File: config.mk
export PLATFORM = ihp-sg13g2
export DESIGN_NAME = cfg_frame_loader
export DESIGN_NICKNAME = d
export VERILOG_FILES = /design/src/rtl/cfg_frame_loader.sv
export SDC_FILE = /design/constraint.sdc
export NUM_CORES = 1
export LEC_CHECK = 0
export BUFFER_PORTS_ARGS = -buffer_cell sg13g2_buf_2
export CORE_MARGIN = 18
export CORE_UTILIZATION = 58
export CTS_CLUSTER_DIAMETER = 150
export DETAILED_ROUTE_END_ITERATION = 7
export GPL_ROUTABILITY_DRIVEN = 0
export PLACE_DENSITY_LB_ADDON = 0.25
export SKIP_CTS_REPAIR_TIMING = 1
export SYNTH_ARGS = -nofsm -noshare
export SYNTH_HDL_FRONTEND = slang
export SYNTH_SLANG_ARGS = --single-unit
File: constraint.sdc
create_clock -name clk -period 1.4 [get_ports clk]
set_input_delay 0.07 -clock clk [delete_from_list [all_inputs] [get_ports clk]]
set_output_delay 0.07 -clock clk [all_outputs]
set_load 0.01 [all_outputs]
File: src/rtl/cfg_frame_loader.sv
// cfg_frame_loader
//
// Purpose: Loads configuration into the connection-block array. A serial
// bitstream arrives MSB first over a valid/ready handshake. The loader packs it
// into FRAME_W-bit frames and writes each frame to one Cblock in turn, starting
// with block 0. Each write uses the shared `bits` bus and a one-hot `wr_en`.
// Every write is framed by a SETUP cycle and a HOLD cycle. This keeps `bits`
// stable around the enable pulse, so the level-sensitive latches in the
// Cblocks capture a clean frame.
//
// Handshake: a serial bit transfers on a rising edge where cfg_valid and
// cfg_ready are both high. cfg_ready is high only in SHIFT. The ready signal
// does not depend on cfg_valid.
//
// Optional feature (macro CFG_PARITY_EN):
//   - Each frame is followed by one even-parity bit. This bit is not shifted
//     into `bits`.
//   - A parity mismatch sets err and aborts the load through DONE. The block
//     with the bad frame is not written.
//   - With the macro undefined, no parity bit is expected and err is tied to 0.
//
// Ports:
//   clk        system clock, rising edge
//   rst_n      synchronous active-low reset
//   start      one-cycle load request, honoured only in IDLE
//   cfg_valid  serial bit valid
//   cfg_bit    serial bit, frame MSB first
//   cfg_ready  loader accepts cfg_bit this cycle
//   bits       FRAME_W-bit frame bus to all Cblocks
//   wr_en      one-hot latch enable, bit i drives Cblock i
//   busy       high from accepted start until done
//   done       one-cycle pulse after the final block write
//   err        sticky parity error, cleared by reset or accepted start
module cfg_frame_loader #(
    parameter int NUM_BLOCKS = 4,
    parameter int FRAME_W    = 18
) (
    input  logic                  clk,
    input  logic                  rst_n,
    input  logic                  start,
    input  logic                  cfg_valid,
    input  logic                  cfg_bit,
    output logic                  cfg_ready,
    output logic [FRAME_W-1:0]    bits,
    output logic [NUM_BLOCKS-1:0] wr_en,
    output logic                  busy,
    output logic                  done,
    output logic                  err
);

    localparam int CNT_W = $clog2(FRAME_W + 2);
    localparam int IDX_W = (NUM_BLOCKS > 1) ? $clog2(NUM_BLOCKS) : 1;

    typedef enum logic [2:0] {
        IDLE  = 3'd0,
        SHIFT = 3'd1,
        SETUP = 3'd2,
        WRITE = 3'd3,
        HOLD  = 3'd4,
        DONE  = 3'd5
    } state_t;

    state_t             state_q, state_d;
    logic [FRAME_W-1:0] bits_q,  bits_d;
    logic [CNT_W-1:0]   cnt_q,   cnt_d;
    logic [IDX_W-1:0]   blk_q,   blk_d;
`ifdef CFG_PARITY_EN
    logic               err_q,   err_d;
`endif

    always_ff @(posedge clk) begin
        if (!rst_n) begin
            state_q <= IDLE;
            bits_q  <= '0;
            cnt_q   <= '0;
            blk_q   <= '0;
`ifdef CFG_PARITY_EN
            err_q   <= 1'b0;
`endif
        end else begin
            state_q <= state_d;
            bits_q  <= bits_d;
            cnt_q   <= cnt_d;
            blk_q   <= blk_d;
`ifdef CFG_PARITY_EN
            err_q   <= err_d;
`endif
        end
    end

    always_comb begin
        state_d   = state_q;
        bits_d    = bits_q;
        cnt_d     = cnt_q;
        blk_d     = blk_q;
`ifdef CFG_PARITY_EN
        err_d     = err_q;
`endif
        cfg_ready = 1'b0;
        wr_en     = '0;
        done      = 1'b0;

        case (state_q)
            IDLE: begin
                if (start) begin
                    state_d = SHIFT;
                    cnt_d   = '0;
                    blk_d   = '0;
`ifdef CFG_PARITY_EN
                    err_d   = 1'b0;
`endif
                end
            end
            SHIFT: begin
                cfg_ready = 1'b1;
                if (cfg_valid) begin
`ifdef CFG_PARITY_EN
                    // The extra bit after a full frame is parity. It is
                    // compared with the frame and never shifted into bits.
                    if (cnt_q == CNT_W'(FRAME_W)) begin
                        if (cfg_bit == ^bits_q) begin
                            state_d = SETUP;
                        end else begin
                            err_d   = 1'b1;
                            state_d = DONE;
                        end
                    end else begin
                        bits_d = {bits_q[FRAME_W-2:0], cfg_bit};
                        cnt_d  = cnt_q + CNT_W'(1);
                    end
`else
                    bits_d = {bits_q[FRAME_W-2:0], cfg_bit};
                    cnt_d  = cnt_q + CNT_W'(1);
                    if (cnt_q == CNT_W'(FRAME_W - 1)) begin
                        state_d = SETUP;
                    end
`endif
                end
            end
            SETUP: begin
                state_d = WRITE;
            end
            WRITE: begin
                wr_en   = NUM_BLOCKS'(1) << blk_q;
                state_d = HOLD;
            end
            HOLD: begin
                if (blk_q == IDX_W'(NUM_BLOCKS - 1)) begin
                    state_d = DONE;
                end else begin
                    blk_d   = blk_q + IDX_W'(1);
                    cnt_d   = '0;
                    state_d = SHIFT;
                end
            end
            DONE: begin
                done    = 1'b1;
                state_d = IDLE;
            end
            default: begin
                state_d = IDLE;
            end
        endcase
    end

    // busy covers the DONE cycle and drops once the FSM is back in IDLE.
    assign busy = (state_q != IDLE);
    assign bits = bits_q;
`ifdef CFG_PARITY_EN
    assign err  = err_q;
`else
    assign err  = 1'b0;
`endif

endmodule

File: ihp-sg13g2_excerpts/config.mk
# Some lines of ihp-sg13g2/config.mk
# A value set with ?= is a default, which the design's own settings replace.
export DONT_USE_CELLS += \
sg13g2_lgcp_1 \
sg13g2_sighold \
sg13g2_slgcp_1 \
sg13g2_dfrbp_2
export CORE_MARGIN ?= 17.5
export PLACE_DENSITY ?= 0.65
export MIN_ROUTING_LAYER    ?= Metal2
export MAX_ROUTING_LAYER    ?= Metal5
File: ihp-sg13g2_excerpts/tech.lef
# Some lines of ihp-sg13g2/lef/sg13g2_tech.lef
LAYER Metal2
  TYPE ROUTING ;
  DIRECTION VERTICAL ;
  PITCH 0.48 ;
  WIDTH 0.20 ;
END Metal2
LAYER Metal3
  TYPE ROUTING ;
  DIRECTION HORIZONTAL ;
  PITCH 0.42 ;
  WIDTH 0.20 ;
END Metal3
LAYER Metal4
  TYPE ROUTING ;
  DIRECTION VERTICAL ;
  PITCH 0.48 ;
  WIDTH 0.20 ;
END Metal4
LAYER Metal5
  TYPE ROUTING ;
  DIRECTION HORIZONTAL ;
  PITCH 0.42 ;
  WIDTH 0.20 ;
END Metal5
# Some lines of ihp-sg13g2/lef/sg13g2_stdcell.lef
SITE CoreSite
  CLASS CORE ;
  SIZE 0.48 BY 3.78 ;
END CoreSite
File: ihp-sg13g2_excerpts/setRC.tcl
# Some lines of ihp-sg13g2/setRC.tcl
# kohm/um and pF/um, for estimates until the routed wires are extracted.
set_layer_rc -layer Metal2 -resistance 2.53519E-03 -capacitance 1.69121E-04
set_layer_rc -layer Metal3 -resistance 1.54329E-03 -capacitance 1.82832E-04
set_layer_rc -layer Metal4 -resistance 6.31424E-04 -capacitance 1.66454E-04
set_layer_rc -layer Metal5 -resistance 6.84051E-04 -capacitance 8.57431E-05
set_wire_rc -signal -resistance 2.07259E-03 -capacitance 1.73072E-04
set_wire_rc -clock -resistance 2.48603E-03 -capacitance 1.44812E-04
File: ihp-sg13g2_excerpts/cells.lib
/* Excerpt of the cell library that the flow read, with its values unchanged. Cells: for some kinds
   of gate, the type with the most total area after synthesis (run 1). Some cells of the worst setup
   path after synthesis (run 1) are included. Some of that path's arcs have their delay table, with
   only the index points near the path's slews and loads. Of an arc's conditions, only those that
   set its delay on the path are kept. Other cells, attributes and tables are omitted. */
/* ihp-sg13g2/lib/sg13g2_stdcell_typ_1p20V_25C.lib */
library (sg13g2_stdcell_typ_1p20V_25C) {
  delay_model : table_lookup;
  capacitive_load_unit (1,pf);
  leakage_power_unit : "1pW";
  time_unit : "1ns";
  voltage_unit : "1V";
  nom_temperature : 25;
  nom_voltage : 1.2;
  operating_conditions (sg13g2_stdcell_typ_1p20V_25C) {
    process : 1;
    temperature : 25;
    voltage : 1.2;
  }
  lu_table_template (TIMING_DELAY_7x7ds1) {
    variable_1 : input_net_transition;
    variable_2 : total_output_net_capacitance;
  }
  cell (sg13g2_a21oi_1) {
    area : 9.072;
    cell_leakage_power : 114.477;
    pin (Y) {
      direction : "output";
      function : "!((A1*A2)+B1)";
    }
    pin (A1) {
      direction : "input";
      capacitance : 0.00301392;
    }
    pin (A2) {
      direction : "input";
      capacitance : 0.00304949;
    }
    pin (B1) {
      direction : "input";
      capacitance : 0.00287829;
    }
  }
  cell (sg13g2_a221oi_1) {
    area : 14.5152;
    pin (Y) {
      direction : "output";
      function : "!((A1*A2)+(B1*B2)+C1)";
      timing () {
        related_pin : "B1";
        timing_sense : negative_unate;
        timing_type : combinational;
        when : "(A1 * !A2 * B2 * !C1)";
        cell_rise (TIMING_DELAY_7x7ds1) {
          index_1 ("0.0186, 0.0966");
          index_2 ("0.001, 0.0234");
          values ( \
            "0.0954356, 0.296232", \
            "0.122105, 0.32595" \
          );
        }
      }
    }
    pin (A1) {
      direction : "input";
      capacitance : 0.00296655;
    }
    pin (A2) {
      direction : "input";
      capacitance : 0.00300247;
    }
    pin (B1) {
      direction : "input";
      capacitance : 0.00292453;
    }
    pin (B2) {
      direction : "input";
      capacitance : 0.00302059;
    }
    pin (C1) {
      direction : "input";
      capacitance : 0.0028559;
    }
  }
  cell (sg13g2_buf_8) {
    area : 23.5872;
    cell_leakage_power : 692.69;
    pin (X) {
      direction : "output";
      function : "A";
      timing () {
        related_pin : "A";
        timing_sense : positive_unate;
        timing_type : combinational;
        cell_fall (TIMING_DELAY_7x7ds1) {
          index_1 ("0.0186, 0.0966");
          index_2 ("0.001, 0.1872");
          values ( \
            "0.0630408, 0.128584", \
            "0.100198, 0.166951" \
          );
        }
      }
    }
    pin (A) {
      direction : "input";
      capacitance : 0.00856578;
    }
  }
  cell (sg13g2_dfrbpq_1) {
    area : 48.9888;
    cell_leakage_power : 510.516;
    pin (Q) {
      direction : "output";
      function : "IQ";
      timing () {
        related_pin : "CLK";
        timing_sense : non_unate;
        timing_type : rising_edge;
        cell_fall (TIMING_DELAY_7x7ds1) {
          index_1 ("0.0186, 0.0966");
          index_2 ("0.001, 0.0234");
          values ( \
            "0.154285, 0.209118", \
            "0.191894, 0.246853" \
          );
        }
      }
    }
    pin (CLK) {
      direction : "input";
      capacitance : 0.00276968;
    }
    pin (D) {
      direction : "input";
      capacitance : 0.00141962;
    }
    pin (RESET_B) {
      direction : "input";
      capacitance : 0.00508666;
    }
    ff (IQ,IQN) {
      clear : "RESET_B'";
      clocked_on : "CLK";
      next_state : "D";
    }
  }
  cell (sg13g2_nand2_1) {
    area : 7.2576;
    cell_leakage_power : 81.2456;
    pin (Y) {
      direction : "output";
      function : "!(A*B)";
    }
    pin (A) {
      direction : "input";
      capacitance : 0.00288593;
    }
    pin (B) {
      direction : "input";
      capacitance : 0.00297812;
    }
  }
  cell (sg13g2_nand2b_2) {
    area : 14.5152;
    pin (Y) {
      direction : "output";
      function : "!(!A_N*B)";
      timing () {
        related_pin : "A_N";
        timing_sense : positive_unate;
        timing_type : combinational;
        cell_fall (TIMING_DELAY_7x7ds1) {
          index_1 ("0.0186, 0.0966");
          index_2 ("0.001, 0.0468");
          values ( \
            "0.0842136, 0.188233", \
            "0.122387, 0.226631" \
          );
        }
      }
    }
    pin (A_N) {
      direction : "input";
      capacitance : 0.00219968;
    }
    pin (B) {
      direction : "input";
      capacitance : 0.00561566;
    }
  }
  cell (sg13g2_nor2_1) {
    area : 7.2576;
    cell_leakage_power : 82.9235;
    pin (Y) {
      direction : "output";
      function : "!(A+B)";
    }
    pin (A) {
      direction : "input";
      capacitance : 0.00304068;
    }
    pin (B) {
      direction : "input";
      capacitance : 0.00291906;
    }
  }
  cell (sg13g2_or2_1) {
    area : 9.072;
    pin (X) {
      direction : "output";
      function : "(A+B)";
      timing () {
        related_pin : "A";
        timing_sense : positive_unate;
        timing_type : combinational;
        cell_fall (TIMING_DELAY_7x7ds1) {
          index_1 ("0.0186, 0.0966, 0.174");
          index_2 ("0.001, 0.0234");
          values ( \
            "0.0927283, 0.157376", \
            "0.122088, 0.187558", \
            "0.142595, 0.209748" \
          );
        }
      }
    }
    pin (A) {
      direction : "input";
      capacitance : 0.00246875;
    }
    pin (B) {
      direction : "input";
      capacitance : 0.00229712;
    }
  }
}
---- Cells and area after synthesis (run 1), for the excerpt's cell types ----
cells by type
  library cell      count  area of all instances (um2)
  dfrbpq_1          28     1371.7
  nand2_1           42     304.8
  a21oi_1           22     199.6
  nor2_1            9      65.3
  buf_8             2      47.2
  or2_1             5      45.4
  a221oi_1          2      29.0
  nand2b_2          1      14.5
  other types (18)  49     457.1
  all cells         160    2534.6

---- Worst setup path after synthesis (run 1), arc by arc ----
OpenSTA, ideal clock, no wires.
start of the path
  path type ............................... register to register
  launch clock arrival .................... 0.0000 ns
arc by arc
  library cell  timing arc  edges       input slew (ns)  fanout  load (pF)  arc delay (ns)
  dfrbpq_1      CLK->Q      rise->fall  0.0000           1       0.0084     0.1635
  buf_8         A->X        fall->fall  0.0358           10      0.0269     0.0804
  nand2b_2      A_N->Y      fall->fall  0.0262           5       0.0164     0.1230
  or2_1         A->X        fall->fall  0.0730           1       0.0036     0.1206
  buf_4         A->X        fall->fall  0.0306           7       0.0255     0.0852
  or2_1         A->X        fall->fall  0.0346           1       0.0029     0.1043
  a221oi_1      B1->Y       fall->rise  0.0287           1       0.0014     0.1026
end of the path
  arrival time ............................ 0.7795 ns
  data required time ...................... 1.2619 ns
  path slack .............................. 0.4824 ns

==> results of run 1 <==
-- state kept, by name (all words and copies together), names as in the netlist --
signal and cells:
bits 18, blk_q 2, cnt_q 5, state_q 3
-- routing by layer --
| layer | part of all wire | vias to the layer above | GRT usage |
|---|---|---|---|
| Metal5 | 0.0016 | - | 0 |
| Metal4 | 0.045 | 2 | 0.000934 |
| Metal1 | - | 655 | - |
| Metal2 | 0.57 | 538 | 0.181 |
| Metal3 | 0.38 | 45 | 0.0808 |
-- kinds of logic after synthesis --
group,after synthesis,synth area share
DFF,28,0.541
AOI/OAI and AO/OA,32,0.121
other,2,0.00573
buffers and inverters,14,0.0566
and+or+nand+nor,84,0.276
-- cell usage in the layout (no fill, tap or decap), drive strengths merged, types with 5 or more instances in the layout --
cell type | netlist | final
buf | 9 | 43
nand2 | 42 | 42
dfrbpq | 28 | 28
tiehi | 1 | 28
a21oi | 22 | 22
nor2 | 10 | 10
inv | 5 | 5
or2 | 5 | 5
nor3 | 5 | 5
o21ai | 5 | 5
nand4 | 5 | 5
-- worst paths after layout --
check	startpoint	endpoint	slack [ns]	cells past startpoint
setup reg to reg	state_q[1]	cnt_q[2]	0.30	5
setup / recovery	state_q[1]	cnt_q[2]	0.30	5
hold reg to reg	bits[11]	bits[12]	0.31	2
hold / removal	cfg_bit	bits[0]	0.03	3
-- critical path: cells and delay by family, from the launching register on --
kind / cells / cell delay (ns)
compound gates: 1 / 0.16
simple gates: 3 / 0.38
flops: 1 / 0.27
buf+inv: 1 / 0.15
-- final cells by class --
type	instances	area, µm²
tie	29	210
clock buffer	5	45.4
fill	204	1240
multi-input combinational	116	1010
inverter	5	27.2
sequential	28	1370
timing repair buffer	38	328
-- per-stage QoR --
stage | hold slack (ns) | std cells | setup WS [ns] | utilization
global placement | 0.241 | 216 | 0.413 | 0.696
floorplan | 0.157 | 187 | 0.482 | -
finish | 0.0341 | 221 | 0.299 | 0.707
CTS | 0.0284 | 221 | 0.307 | 0.707
detailed placement | 0.252 | 216 | 0.344 | 0.696
global route | 0.0107 | 221 | 0.227 | 0.707
-- power by group through the flow --
stage	Clock [mW]	Combinational [mW]	Sequential [mW]
floorplan	0	0.0514	1.10
global placement	0	0.0653	1.10
detailed placement	0	0.0667	1.10
CTS	0.233	0.0671	1.08
global route	0.260	0.0782	1.08
finish	0.226	0.0691	1.08
==> out/metrics.csv, run 1 <==
stage;metric;value;unit
die;tap_cells;0;
power;p_int;1.17;mW
clock_network;cts_root_buf;buf_2;
power;clock_power_share;0.164;
die;row_count;17;
global_route;grt_pass1_wl;7.25;mm
routing;routed_wirelength;4.49;mm
synth;synth.avg_cell_area;15.8;µm²
synth;synth_common_cells;nand2_1, dfrbpq_1, a21oi_1;
power;peakVddDrop;3.93;mV
worst_setup_path;cp_cell_sequence;nand2b_1 -> or2_1 -> buf_1 -> nand2_1 -> a221oi_1;
worst_setup_path;crit_type;register to register;
timing;rsz0062_at_grt;no;
routing;drcViolationCount;0;
die;dieWidth;102;µm
power;power;1.38;mW
timing;min_period_over_period;0.787;
die;dieHeight;102;µm
synth;synth_most_common_cell;nand2_1;
timing;skew;0.00575;ns
worst_setup_path;slowest_delay;0.27;ns
placed_design;dpl_cell_area;2940;µm²
flow_run;drv_cap;0;
synth;synthTopCellsByArea;dfrbpq_1, nand2_1, a21oi_1;
timing;drv_fanout;0;
clock_network;cts_tree;built;
outcome;status;finished, final reports clean;
power;power.density;460;nW/µm²
worst_setup_path;cp_slowest_cell;dfrbpq_1;
timing;maxSlewViolCount;0;
routing;wl_metal2;2.58;mm
clock_network;cts.clk_slew.worst_paths;0.08;ns
worst_setup_path;critical_path_required;1.46;ns
routing;routedWlPerCell;20.3;µm
global_route;grt_pass1_vias;1191;
timing;timing.setup.tns;0;ns
power;seq_power_share;0.786;
die;die-area;10400;µm²
clock_network;cts.path.max_buffers;2;
worst_setup_path;path_max_fanout;7;
routing;route.metal3.wl;1.71;mm
synth;syn_inst;160;
routing;dr.first_iter.drc_count;143;
power;switching_share;0.151;
synth;synth_top_area_cell;dfrbpq_1;
clock_network;cts_buffers;5;
routing;detail_route.vias_per_cell;5.61;
clock_network;h-tree-depth;2;
power;p_comb_frac;0.050;
final_layout;fin_area;2990;µm²
synth;ys_warn_count;1;
placed_design;io_buffers;29;
worst_setup_path;cp-end-kind;register;
power;leakage;89.5;nW
routing;dr.pass1.iters;4;
placed_design;post-dp-hpwl;3.54;mm
die;boundaryPins;31;
worst_setup_path;startpoint_type;register;
routing;dr_wl_metal4;204;µm
power;netSwitchingPower;0.208;mW
clock_network;cts.sink_count;28;
timing;slew_headroom;0.926;
timing;fmax;0.908;GHz
timing;setup_viol;0;
global_route;grt_util_all_layers;0.0621;
final_layout;nNetsFinal;228;
die;start_util;0.600;
final_layout;syn_to_final_growth;17.9;%
timing;period_needed;1.10;ns
global_route;grt_overflow_total;0;
die;core_area;4230;µm²
final_layout;antenna_cells;0;
synth;synth_area;2530;µm²
global_route;grt_antenna_before_repair;0;
synth;yosysTopAreaCellShare;0.541;
timing;finalHoldViolCount;0;
clock_network;clk_latency;0.21;ns
worst_setup_path;arrival;1.16;ns
final_layout;drive_gt1_frac;0.163;
timing;worst_pin_slew;0.185;ns
synth;seq_area_frac_synth;0.541;
synth;synth_flop_cell;dfrbpq_1;
synth;synth.distinct_cells;26;
global_route;grt_max_degree;9;
worst_hold_path;min_path_type;input pin to register;
routing;antenna_left;0;
synth;ys_ff_latch;28;
routing;vias;1240;
Power figures use the tool's default switching activity.
==> inputs of run 2 (changes only) <==
- ABC_AREA: default -> 1
- CORE_ASPECT_RATIO: default -> 0.75
- CORE_UTILIZATION: 58 -> 49
- clock period: 1.4 -> 1 ns (I/O delays scaled with it)
==> run 2 against run 1 <==
The run now ends with setup timing unresolved. Register-to-register slack got worse by 0.28 ns. Clock power up 84%. Hold slack gained 0.025 ns. Sequential share of layout area fell by 5.7 points. Clock skew decreased by 0.0014 ns. Power up 80%. Sequential power is 54% higher. Critical path type is now register to output pin. Largest power group unchanged.
==> out/metrics.csv, run 2 <==
stage;metric;value;unit
outcome;status;finished with violations;
outcome;violations;setup timing;
power;switching_share;0.203;
die;start_util;0.513;
global_route;grt_overflow_total;0;
synth;synthTopCellsByArea;dfrbpq_1, a21oi_1, nand2_1;
timing;rsz0062_at_grt;yes;
clock_network;h-tree-depth;2;
power;leakage;120;nW
timing;skew;0.00438;ns
timing;slew_headroom;0.938;
synth;seq_area_frac_synth;0.530;
synth;synth.distinct_cells;23;
final_layout;fillCellCount;256;
synth;synth_top_area_cell;dfrbpq_1;
global_route;grt_max_degree;9;
die;row_count;16;
timing;fmax;0.999;GHz
power;p_comb_frac;0.163;
synth;yosysTopAreaCellShare;0.530;
routing;vias;1303;
global_route;grtUsagemetal3;0.0902;
power;peakVddDrop;5.92;mV
worst_setup_path;r2r_start;state_q[0];
clock_network;cts_tree;built;
worst_setup_path;cp_slowest_cell;dfrbpq_2;
global_route;grtUsagemetal2;0.139;
timing;setup_viol;1;
clock_network;cts.clk_slew.worst_paths;0.05;ns
routing;detail_route.vias_per_cell;5.07;
worst_setup_path;crit_type;register to output pin;
worst_setup_path;arrival;0.95;ns
timing;period_needed;1.00;ns
final_layout;nNetsFinal;264;
final_layout;largest_reg_flops;18;
power;netSwitchingPower;0.503;mW
global_route;grt_util_all_layers;0.0558;
power;clock_power_share;0.167;
die;tap_cells;0;
routing;dr.pass1.iters;4;
placed_design;io_buffers;29;
global_route;grt-busiest-layer;Metal2;
timing;drv_fanout;0;
routing;routedWlPerCell;18.6;µm
clock_network;cts.sink_count;28;
timing;worst_pin_slew;0.156;ns
final_layout;final_cell_mix;buf_2, tiehi, dfrbpq_1, inv_1, a21oi_1;
synth;synth_most_common_cell;dfrbpq_1;
die;die-area;11900;µm²
placed_design;post-dp-hpwl;3.54;mm
synth;synth_common_cells;dfrbpq_1, a21oi_1, nand2_1;
power;p_int;1.97;mW
timing;finalHoldViolCount;0;
routing;antenna_left;0;
global_route;grt_pass1_wl;7.41;mm
final_layout;fin_area;3420;µm²
synth;syn_inst;174;
die;boundaryPins;31;
worst_setup_path;cp-end-kind;output pin;
worst_setup_path;crit_top_cell;buf_2;
synth;synth_flop_cell;dfrbpq_1;
die;dieHeight;99.0;µm
clock_network;cts_root_buf;buf_4;
power;power.density;723;nW/µm²
global_route;grt_antenna_before_repair;0;
routing;dr.first_iter.drc_count;101;
die;core_area;5050;µm²
routing;routed_wirelength;4.77;mm
worst_setup_path;slowest_delay;0.21;ns
worst_hold_path;worstHoldStart;rst_n;
final_layout;utilization;0.678;
clock_network;clk_latency;0.20;ns
synth;ys_warn_count;1;
worst_setup_path;startpoint_type;register;
timing;maxSlewViolCount;0;
clock_network;cts.path.max_buffers;2;
final_layout;final_common_cell;buf_2;
worst_setup_path;critical_path_required;0.95;ns
power;seq_power_share;0.670;
final_layout;drive_gt1_frac;0.292;
final_layout;syn_to_final_growth;32.2;%
routing;drcViolationCount;0;
worst_setup_path;worstSetupStartpoint;state_q[1];
clock_network;cts_buffers;5;
synth;synth.avg_cell_area;14.9;µm²
die;dieWidth;120;µm
worst_hold_path;min_path_type;input pin to register;
timing;setup_ws;-0.000526;ns
synth;synth_area;2590;µm²
final_layout;antenna_cells;0;
synth;ys_ff_latch;28;
timing;min_period_over_period;1.00;
flow_run;drv_cap;0;
worst_setup_path;cp_cell_sequence;buf_2 -> nand3_1 -> buf_4 -> nor3_1 -> buf_2;
global_route;grt_pass1_vias;1283;
placed_design;dpl_cell_area;3120;µm²
global_route;grt_util_metal4;0;
worst_setup_path;path_max_fanout;4;
-- run 2: power by group through the flow --
stage / Clock (mW) / Combinational [mW] / Sequential (mW)
CTS: 0.425 / 0.345 / 1.66
finish: 0.415 / 0.403 / 1.66
global placement: 0 / 0.339 / 1.67
global route: 0.464 / 0.452 / 1.66
floorplan: 0 / 0.201 / 1.69
detailed placement: 0 / 0.342 / 1.68
-- run 2: kinds of logic after synthesis --
family / Yosys count / synth area share
AO/OA/AOI/OAI: 46 / 0.165
XOR/XNOR: 1 / 0.00561
buffers and inverters: 32 / 0.0869
flip-flops: 28 / 0.530
other: 2 / 0.00561
AND/OR/NAND/NOR: 65 / 0.207
-- run 2: stage by stage --
step	std cells	power (mW)	setup WS [ns]	TNS, ns	hold slack (ns)
after floorplan	201	1.89	0.0288	0	0.191
after global placement	239	2.01	-0.00842	-0.00842	0.265
after detailed placement	239	2.02	0.000721	0	0.268
after CTS	244	2.42	-0.0764	-0.282	0.0576
after global routing	257	2.58	-0.0611	-0.565	0.0547
final	257	2.48	-0.000526	-0.000526	0.0596
-- run 2: area by class of cell --
type / instances / area [µm²] / area share
clock buffers: 5 / 72.6 / 0.0212
inverters: 25 / 154 / 0.0450
multi-input cells: 112 / 1070 / 0.311
flip-flops and latches: 28 / 1380 / 0.402
tie cells: 29 / 210 / 0.0615
repair buffers: 58 / 544 / 0.159
-- run 2: final timing paths --
check | endpoint | slack [ns] | cells past startpoint
worst min register to register | bits[17] | 0.30 | 2
worst min-delay path | cnt_q[0] | 0.06 | 3
worst max register to register | state_q[0] | 0.02 | 7
worst max-delay path | wr_en[0] | -0.0005 | 5
-- run 2: routing by layer --
| layer | part of all wire | wire (µm) |
|---|---|---|
| Metal5 | 0 | 0 |
| Metal3 | 0.44 | 2120 |
| Metal4 | 0.015 | 73 |
| Metal2 | 0.54 | 2580 |
-- run 2: critical path: cells and delay by family (launching register included) --
family        cells  cell delay (ns)
buf+inv           3             0.32
flops             1             0.21
simple gates      2             0.22
==> inputs of run 3 (changes only) <==
- ABC_AREA: 1 -> default
==> run 3 against run 2 <==
Hold slack worse by 0.037 ns. The run now ends clean. Critical endpoint is now wr_en[2]. Power shrank 17%. Global-route usage rose by 0.26 points. Critical path depth is the same.
==> out/metrics.csv, run 3 (same netlist as run 1, synthesis figures left out) <==
stage;metric;value;unit
die;dieWidth;119;µm
timing;setup_viol;0;
worst_hold_path;min_path_type;input pin to register;
power;peakVddDrop;5.78;mV
timing;slew_headroom;0.933;
worst_setup_path;path_max_fanout;6;
clock_network;cts_buffers;5;
final_layout;antenna_cells;0;
final_layout;syn_to_final_growth;25.9;%
placed_design;post-dp-hpwl;3.81;mm
worst_setup_path;r2r_start;state_q[2];
final_layout;nNetsFinal;241;
worst_setup_path;critical_path_required;0.95;ns
clock_network;clk_latency;0.19;ns
clock_network;cts.clk_slew.worst_paths;0.05;ns
routing;antenna_left;0;
routing;dr.first_iter.drc_count;92;
final_layout;drive_gt1_frac;0.218;
timing;finalHoldViolCount;0;
die;die-area;11700;µm²
clock_network;h-tree-depth;2;
placed_design;dpl_cell_area;3010;µm²
global_route;grt_max_degree;9;
routing;routed_wirelength;4.99;mm
global_route;grt_util_metal4;0;
die;dieHeight;98.3;µm
timing;rsz0062_at_grt;yes;
global_route;grt_util_all_layers;0.0584;
routing;vias;1310;
power;power;2.06;mW
worst_hold_path;worstHoldPathCells;3;
worst_setup_path;worst-path-buf-inv;3;
global_route;grtUsagemetal3;0.0839;
timing;drv_fanout;0;
power;power.density;644;nW/µm²
worst_setup_path;startpoint_type;register;
final_layout;fillCellCount;270;
routing;detail_route.vias_per_cell;5.60;
flow_run;drv_cap;0;
global_route;grt_pass1_vias;1220;
worst_setup_path;rr_worst_depth;6;
global_route;grt_antenna_before_repair;0;
die;row_count;16;
clock_network;cts.sink_count;28;
die;boundaryPins;31;
worst_hold_path;worstHoldStart;cfg_bit;
outcome;status;finished, final reports clean;
routing;drcViolationCount;0;
final_layout;final_cell_mix;nand2_1, buf_2, dfrbpq_1, tiehi, a21oi_1;
routing;dr_wl_metal4;283;µm
worst_setup_path;cp_slowest_cell;dfrbpq_1;
timing;fmax;1.01;GHz
global_route;grtUsagemetal2;0.161;
clock_network;cts.path.max_buffers;2;
worst_setup_path;regToRegSetupSlack;0.03;ns
global_route;grt_pass1_wl;7.43;mm
routing;routedWlPerCell;21.3;µm
power;leakage;125;nW
worst_setup_path;r2r-end;cnt_q[2];
clock_network;cts_tree;built;
worst_hold_path;min_to;bits[0];
die;tap_cells;0;
routing;dr.pass1.iters;4;
final_layout;fin_area;3190;µm²
timing;period_needed;0.992;ns
worst_setup_path;path_delay_family;buffers and inverters;
worst_setup_path;arrival;0.94;ns
die;start_util;0.508;
global_route;grt_overflow_total;0;
final_layout;largest_reg_flops;18;
routing;route.metal3.wl;2.01;mm
timing;min_period_over_period;0.992;
worst_setup_path;cp_cell_sequence;buf_8 -> inv_1 -> or2_2 -> nor3_2 -> buf_2;
timing;timing.setup.tns;0;ns
die;core_area;4990;µm²
timing;maxSlewViolCount;0;
global_route;grt-busiest-layer;Metal2;
timing;skew;0.00369;ns
final_layout;utilization;0.639;
routing;wl_metal2;2.69;mm
final_layout;final_common_cell;nand2_1;
timing;whs;0.0228;ns
placed_design;io_buffers;29;
worst_setup_path;cp-end-kind;output pin;
worst_setup_path;slowest_delay;0.21;ns
worst_setup_path;crit_type;register to output pin;
timing;worst_pin_slew;0.169;ns
clock_network;cts_root_buf;buf_4;
==> run 3: cell count changes in the layout (fill, tap and decap cells not counted), sizes merged, moves of 5 or more <==
cell and change:
inv -20, nand2 +15, o21ai -14, buf -7, nor2 -7, a21oi -5
or2 +5
==> run 3: worst register-to-register path, delay by kind of cell (launching register included) <==
family / cells / stage delay (ns)
AO/OA/AOI/OAI: 1 / 0.14
AND/OR/NAND/NOR: 3 / 0.28
buffers and inverters: 2 / 0.23
flip-flops: 1 / 0.19
==> run 3: metal layers <==
layer / part of all wire / vias to the layer above
Metal5: 0 / -
Metal4: 0.057 / 0
Metal3: 0.40 / 55
Metal2: 0.54 / 577
Metal1: - / 678
==> run 3: worst max path at each step <==
stage,from,to,slack [ns],cells past startpoint
finish,state_q[1],wr_en[2],0.008,5
floorplan,state_q[2],cnt_q[2],0.08,6
global route,state_q[1],wr_en[2],-0.05,5
global placement,state_q[2],bits[4],0.1,5
detailed placement,state_q[1],cnt_q[4],0.05,5
CTS,state_q[1],wr_en[2],-0.04,5
==> run 3: cell type report <==
class                      instances  area [µm²]  share of cell area
multi-input combinational        116        1040               0.325
tie                               29         210              0.0659
timing repair buffer              51         474               0.148
clock buffer                       5        72.6              0.0227
inverter                           5        27.2             0.00853
sequential                        28        1370               0.430
==> run 3: metrics by stage <==
stage	cells	setup slack, ns
6_report	234	0.00772
5_1_grt	234	-0.0546
4_1_cts	228	-0.0432
3_5_place_dp	223	0.0510
3_3_place_gp	223	0.0962
2_1_floorplan	187	0.0824
==> run 3: report_power, final <==
part	switching, mW	internal [mW]
Sequential	0.00383	1.52
Clock	0.225	0.185
Combinational	0.0803	0.0432
